**config.mk**
```make
export PLATFORM = ihp-sg13g2
export DESIGN_NAME = alu_pipe
export DESIGN_NICKNAME = d
export VERILOG_FILES = /design/src/rtl/alu_pipe_pkg.sv /design/src/rtl/alu_pipe_core.sv /design/src/rtl/alu_pipe.sv
export SDC_FILE = /design/constraint.sdc
export NUM_CORES = 1
export LEC_CHECK = 0
export BUFFER_PORTS_ARGS = -buffer_cell sg13g2_buf_2
export CAP_MARGIN = 10
export CORE_ASPECT_RATIO = 0.75
export CORE_UTILIZATION = 61
export CTS_BUF_LIST = sg13g2_buf_8
export DETAILED_ROUTE_END_ITERATION = 6
export PLACE_DENSITY = 0.84
export SLEW_MARGIN = 20
export SYNTH_ARGS = -nofsm -noshare
export SYNTH_HDL_FRONTEND = slang
export SYNTH_SLANG_ARGS = --single-unit
```
**constraint.sdc**
```tcl
create_clock -name clk -period 2.23 [get_ports clk]
set_input_delay 0.446 -clock clk [delete_from_list [all_inputs] [get_ports clk]]
set_output_delay 0.446 -clock clk [all_outputs]
set_load 0.02 [all_outputs]
```
**src/rtl/alu_pipe_pkg.sv**
```systemverilog
// Shared types for alu_pipe: opcode and handshake-state enums, plus the flag bundle
// that exists only when ALU_PIPE_FLAGS_EN is defined.
package alu_pipe_pkg;

    typedef enum logic [2:0] {
        OP_AND = 3'd0,
        OP_OR  = 3'd1,
        OP_XOR = 3'd2,
        OP_NOT = 3'd3,
        OP_ADD = 3'd4,
        OP_SUB = 3'd5,
        OP_SHL = 3'd6,
        OP_SHR = 3'd7
    } op_e;

    typedef enum logic {
        ST_EMPTY = 1'b0,
        ST_FULL  = 1'b1
    } state_e;

`ifdef ALU_PIPE_FLAGS_EN
    typedef struct packed {
        logic z;
        logic c;
        logic v;
    } flags_t;
`endif

endpackage

```
**src/rtl/alu_pipe_core.sv**
```systemverilog
// Purely combinational datapath of alu_pipe: one of eight operations on a_i/b_i.
// Condition flags are produced only when ALU_PIPE_FLAGS_EN is defined.
module alu_pipe_core
    import alu_pipe_pkg::*;
#(
    parameter int WIDTH = 8
) (
    input  logic [2:0]       op_i,
    input  logic [WIDTH-1:0] a_i,
    input  logic [WIDTH-1:0] b_i,
`ifdef ALU_PIPE_FLAGS_EN
    output flags_t           flags_o,
`endif
    output logic [WIDTH-1:0] result_o
);

    localparam int SHW = $clog2(WIDTH);

    logic [SHW-1:0] shamt;
    assign shamt = b_i[SHW-1:0];

    // NOTE: every output of a combinational block gets a default first, so no path can infer a latch.
    always_comb begin
        result_o = '0;
        case (op_e'(op_i))
            OP_AND:  result_o = a_i & b_i;
            OP_OR:   result_o = a_i | b_i;
            OP_XOR:  result_o = a_i ^ b_i;
            OP_NOT:  result_o = ~a_i;
            OP_ADD:  result_o = a_i + b_i;
            OP_SUB:  result_o = a_i - b_i;
            OP_SHL:  result_o = a_i << shamt;
            OP_SHR:  result_o = a_i >> shamt;
            default: result_o = '0;
        endcase
    end

`ifdef ALU_PIPE_FLAGS_EN
    // One extra bit on each side captures the carry/borrow and the last bit shifted out.
    logic [WIDTH:0] sum_w, diff_w, shl_w, shr_w;
    assign sum_w  = {1'b0, a_i} + {1'b0, b_i};
    assign diff_w = {1'b0, a_i} - {1'b0, b_i};
    assign shl_w  = {1'b0, a_i} << shamt;
    assign shr_w  = {a_i, 1'b0} >> shamt;

    always_comb begin
        flags_o   = '0;
        flags_o.z = (result_o == '0);
        case (op_e'(op_i))
            OP_ADD: begin
                flags_o.c = sum_w[WIDTH];
                flags_o.v = (a_i[WIDTH-1] == b_i[WIDTH-1]) && (result_o[WIDTH-1] != a_i[WIDTH-1]);
            end
            OP_SUB: begin
                flags_o.c = diff_w[WIDTH];
                flags_o.v = (a_i[WIDTH-1] != b_i[WIDTH-1]) && (result_o[WIDTH-1] != a_i[WIDTH-1]);
            end
            OP_SHL:  flags_o.c = shl_w[WIDTH];
            OP_SHR:  flags_o.c = shr_w[0];
            default: flags_o.c = 1'b0;
        endcase
    end
`endif

endmodule

```
**src/rtl/alu_pipe.sv**
```systemverilog
// Single-stage registered ALU with valid/ready handshakes and a chaining accumulator.
// Define ALU_PIPE_FLAGS_EN to add registered z/c/v flag outputs.
module alu_pipe
    import alu_pipe_pkg::*;
#(
    parameter int              WIDTH     = 8,
    parameter logic [WIDTH-1:0] ACC_RESET = '0
) (
    input  logic             clk,
    input  logic             rst_n,
    input  logic             in_valid,
    output logic             in_ready,
    input  logic [2:0]       op,
    input  logic [WIDTH-1:0] a,
    input  logic [WIDTH-1:0] b,
    input  logic             use_acc,
    input  logic             acc_wr,
    output logic             out_valid,
    input  logic             out_ready,
`ifdef ALU_PIPE_FLAGS_EN
    output logic             flag_z,
    output logic             flag_c,
    output logic             flag_v,
`endif
    output logic [WIDTH-1:0] result,
    output logic [WIDTH-1:0] acc
);

    state_e           state_q, state_d;
    logic [WIDTH-1:0] result_q, acc_q, a_eff, result_d;
    logic             accept;

    // A full stage can still accept when the consumer drains it on the same edge.
    assign in_ready = (state_q == ST_EMPTY) | out_ready;
    assign accept   = in_valid & in_ready;
    assign a_eff    = use_acc ? acc_q : a;

`ifdef ALU_PIPE_FLAGS_EN
    flags_t flags_d, flags_q;
`endif

    alu_pipe_core #(.WIDTH(WIDTH)) u_core (
        .op_i     (op),
        .a_i      (a_eff),
        .b_i      (b),
`ifdef ALU_PIPE_FLAGS_EN
        .flags_o  (flags_d),
`endif
        .result_o (result_d)
    );

    always_comb begin
        state_d = state_q;
        case (state_q)
            ST_EMPTY: if (accept) state_d = ST_FULL;
            ST_FULL:  if (out_ready && !accept) state_d = ST_EMPTY;
            default:  state_d = ST_EMPTY;
        endcase
    end

    // NOTE: sequential state uses non-blocking assignments so every register samples pre-edge values.
    always_ff @(posedge clk or negedge rst_n) begin
        if (!rst_n) begin
            state_q  <= ST_EMPTY;
            result_q <= '0;
            acc_q    <= ACC_RESET;
`ifdef ALU_PIPE_FLAGS_EN
            flags_q  <= '0;
`endif
        end else begin
            state_q <= state_d;
            if (accept) begin
                result_q <= result_d;
`ifdef ALU_PIPE_FLAGS_EN
                flags_q  <= flags_d;
`endif
                if (acc_wr) acc_q <= result_d;
            end
        end
    end

    assign out_valid = (state_q == ST_FULL);
    assign result    = result_q;
    assign acc       = acc_q;
`ifdef ALU_PIPE_FLAGS_EN
    assign flag_z = flags_q.z;
    assign flag_c = flags_q.c;
    assign flag_v = flags_q.v;
`endif

endmodule

```
==> key figures <==
Status
  – Status: finished, final reports clean

Detailed routing
  – DRT Wirelength: 10,600 µm
  – DR vias/cell: 7.10
  – First-pass iteration count of the detailed router: 5
  – DRC viols: 0
  – ANT nets after route: 0
  – Wire length per cell: roughly 27 µm
  – Via count: 2,839
  – Initial DRC count: 240

Die
  – Die area: approximately 14,000 µm²
  – Initial core utilization: 0.658
  – # Taps: 0
  – Ports: 43
  – Cell row count: 18
  – Chip width: roughly 130 µm
  – Core ar.: 6560 µm²
  – Die H: 108 µm

Setup path
  – Crit-path slowest cell: mux2_1
  – Reg2reg setup slack: 600 ps
  – Critical Path Sink Type: flop
  – Most frequent CP cell: mux2_1
  – Reg2reg path depth: 9
  – Critical path required time: 2250 ps
  – Worst Setup Path Type: in2reg
  – Reg-to-reg endpoint: acc[4]
  – Critical Path AT: between 2000 and 2500 ps
  – Crit path launch type: primary input
  – Critical R2R Launch: acc[1]
  – Largest stage delay on the critical path: 220 ps
  – CP max FO: 8
  – Crit path cell chain: buf_2, buf_2, mux2_1, buf_1, a221oi_1, o21ai_1, nand4_1, nand3_1, mux2_1, nand4_1, mux2_1

CTS
  – Setup bufs post-CTS: 0
  – H-tree Lvls: 2
  – Clock Sinks: 17
  – Clock buffer depth: 2
  – Post-cts resize count: 0
  – CTS root buffer: buf_8
  – Worst-skew pair later-pin latency: 140 ps
  – Clock transition at path regs: 30 ps
  – CTS tree: built
  – # hold bufs at CTS: 0
  – Num CTS Buffers: 5

Global routing
  – Initial antenna violation count: 0
  – Largest net degree at the start of global routing: 9
  – Vias in the first global route: 2,770
  – Global-route wire length before repair: 16,900 µm
  – GRT Resource Usage Total: 0.102
  – Overflow after GRT: 0

Finish
  – Most frequent cells in the layout: 46 x buf_2, 43 x buf_1, 42 x o21ai_1
  – Number of fill cells: 315
  – Final net count: about 420
  – Antenna cells: 0
  – Share of cells above drive strength 1: 0.130
  – Leading cell type in the layout, fill and taps excluded: buf_2
  – Register area: around 830 µm²
  – Area of the multi-input gates: 3090 µm²
  – Area Growth Syn to Fin: 12.8%

Synthesis
  – Top_reg_cell synth: dfrbpq_1
  – Seq/Total Area, Yosys: 0.193
  – Syn Std Cell Area: 4320 µm²
  – Mapped Cells: 335
  – Yosys warns: 1
  – Yosys cell types: 30
  – Mean post-synth cell area: 12.9 µm²
  – Post-synthesis register bit count: 17
  – Syn_nets: 360

Pwr
  – Pwr Total: 1450 µW
  – PwrDens: 298 nW/µm²
  – Pleak: around 0.14 µW
  – Peak supply drop: roughly 3700 µV

Timing
  – Unrepaired setup endpoints after global routing: no
  – Final Hold Viols: 0
  – Pins over their fanout limit: 0
  – Setup TNS: 0 ps
  – Slew at the pin with the worst max-slew slack: 344 ps
  – Clock Skews: about 1.7 ps
  – # setup viols final: 0
  – Post-route clock period utilization: 0.898
  – Tmin final: 2000 ps
  – Fin. max-slew vios: 0
  – FMAX: 499 MHz
  – Slew HR: 0.863

Placed design
  – DP HPWL: 8670 µm
  – Port Buffer Count: 42
  – GPL Wtd Cong: ~0.56

Worst hold path
  – Min-delay src: result[1]
  – Hold crit path type: reg2reg
  – Hold Path Depth: 2
  – Worst hold endpoint: result[1]

Job
  – Max-capacitance violation count: 0
## metrics by stage
stage | hold slack (ps) | instances | area [µm²] | setup WS (ps) | utilization
floorplan | 323 | 335 | 4320 | 488 | -
global placement | 271 | 392 | 4730 | 166 | 0.721
detailed placement | 277 | 392 | 4730 | 110 | 0.721
CTS | 285 | 400 | 4870 | 255 | 0.742
global route | 301 | 400 | 4870 | 104 | 0.742
finish | 283 | 400 | 4870 | 228 | 0.742
## registers in the layout (all words and copies together) (netlist names)
name	count
result	8
out_valid	1
acc	8
## where the power goes
part | total [µW] | switching [µW] | internal [µW]
clock | 258 | 88.5 | 169
sequential | 555 | 35.1 | 520
combinational | 638 | 373 | 265
## cells by family (layout without fill, tap and decap cells)
| family | after synthesis | after routing | synth area share |
|---|---|---|---|
| flops | 17 | 17 | 0.193 |
| simple gates | 126 | 126 | 0.255 |
| compound gates | 103 | 103 | 0.250 |
| buf+inv | 47 | 112 | 0.0912 |
| xor+xnor | 14 | 14 | 0.0471 |
| mux | 28 | 28 | 0.164 |
## cell type report
cell class | instances | share of cell area
Inverter | 15 | 0.0168
Timing Repair Buffer | 89 | 0.150
Multi-Input combinational cell | 271 | 0.635
Clock buffer | 5 | 0.0242
Sequential cell | 17 | 0.171
Clock inverter | 3 | 0.00335
## critical path: cells and delay by family
| family | cells | cell delay, ps |
|---|---|---|
| mux | 3 | 490 |
| simple gates | 3 | 440 |
| compound gates | 2 | 210 |
| buf+inv | 3 | 430 |
## synth_stat cells (5+ instances only)
cell type | count | area share
nor3_1 | 6 | 0.013
a221oi_1 | 17 | 0.057
mux2_1 | 18 | 0.076
nand2_1 | 35 | 0.059
o21ai_1 | 42 | 0.088
a22oi_1 | 12 | 0.030
inv_1 | 15 | 0.019
buf_1 | 21 | 0.035
nand4_1 | 5 | 0.013
xnor2_1 | 14 | 0.047
a21o_1 | 8 | 0.024
nand3_1 | 19 | 0.040
dfrbpq_1 | 17 | 0.19
nor2_1 | 24 | 0.040
a21oi_1 | 24 | 0.050
mux4_1 | 10 | 0.088
buf_2 | 5 | 0.011
nand2b_1 | 12 | 0.025
## how the worst max path moves through the flow
stage	start	end	slack, ps	cells after the start
after detailed placement	use_acc	acc[7]	110	11
after global routing	op[1]	acc[7]	100	8
final	use_acc	acc[7]	230	11
after CTS	use_acc	acc[7]	260	11
after global placement	use_acc	result[7]	170	11
after floorplan	b[1]	acc[7]	490	10
## per-layer routing
metal	wire length, µm	GRT usage
Metal4	631	0.00351
Metal3	5070	0.173
Metal2	4890	0.241
Metal5	37	0
No activity file was read; power rests on OpenSTA's default activity.
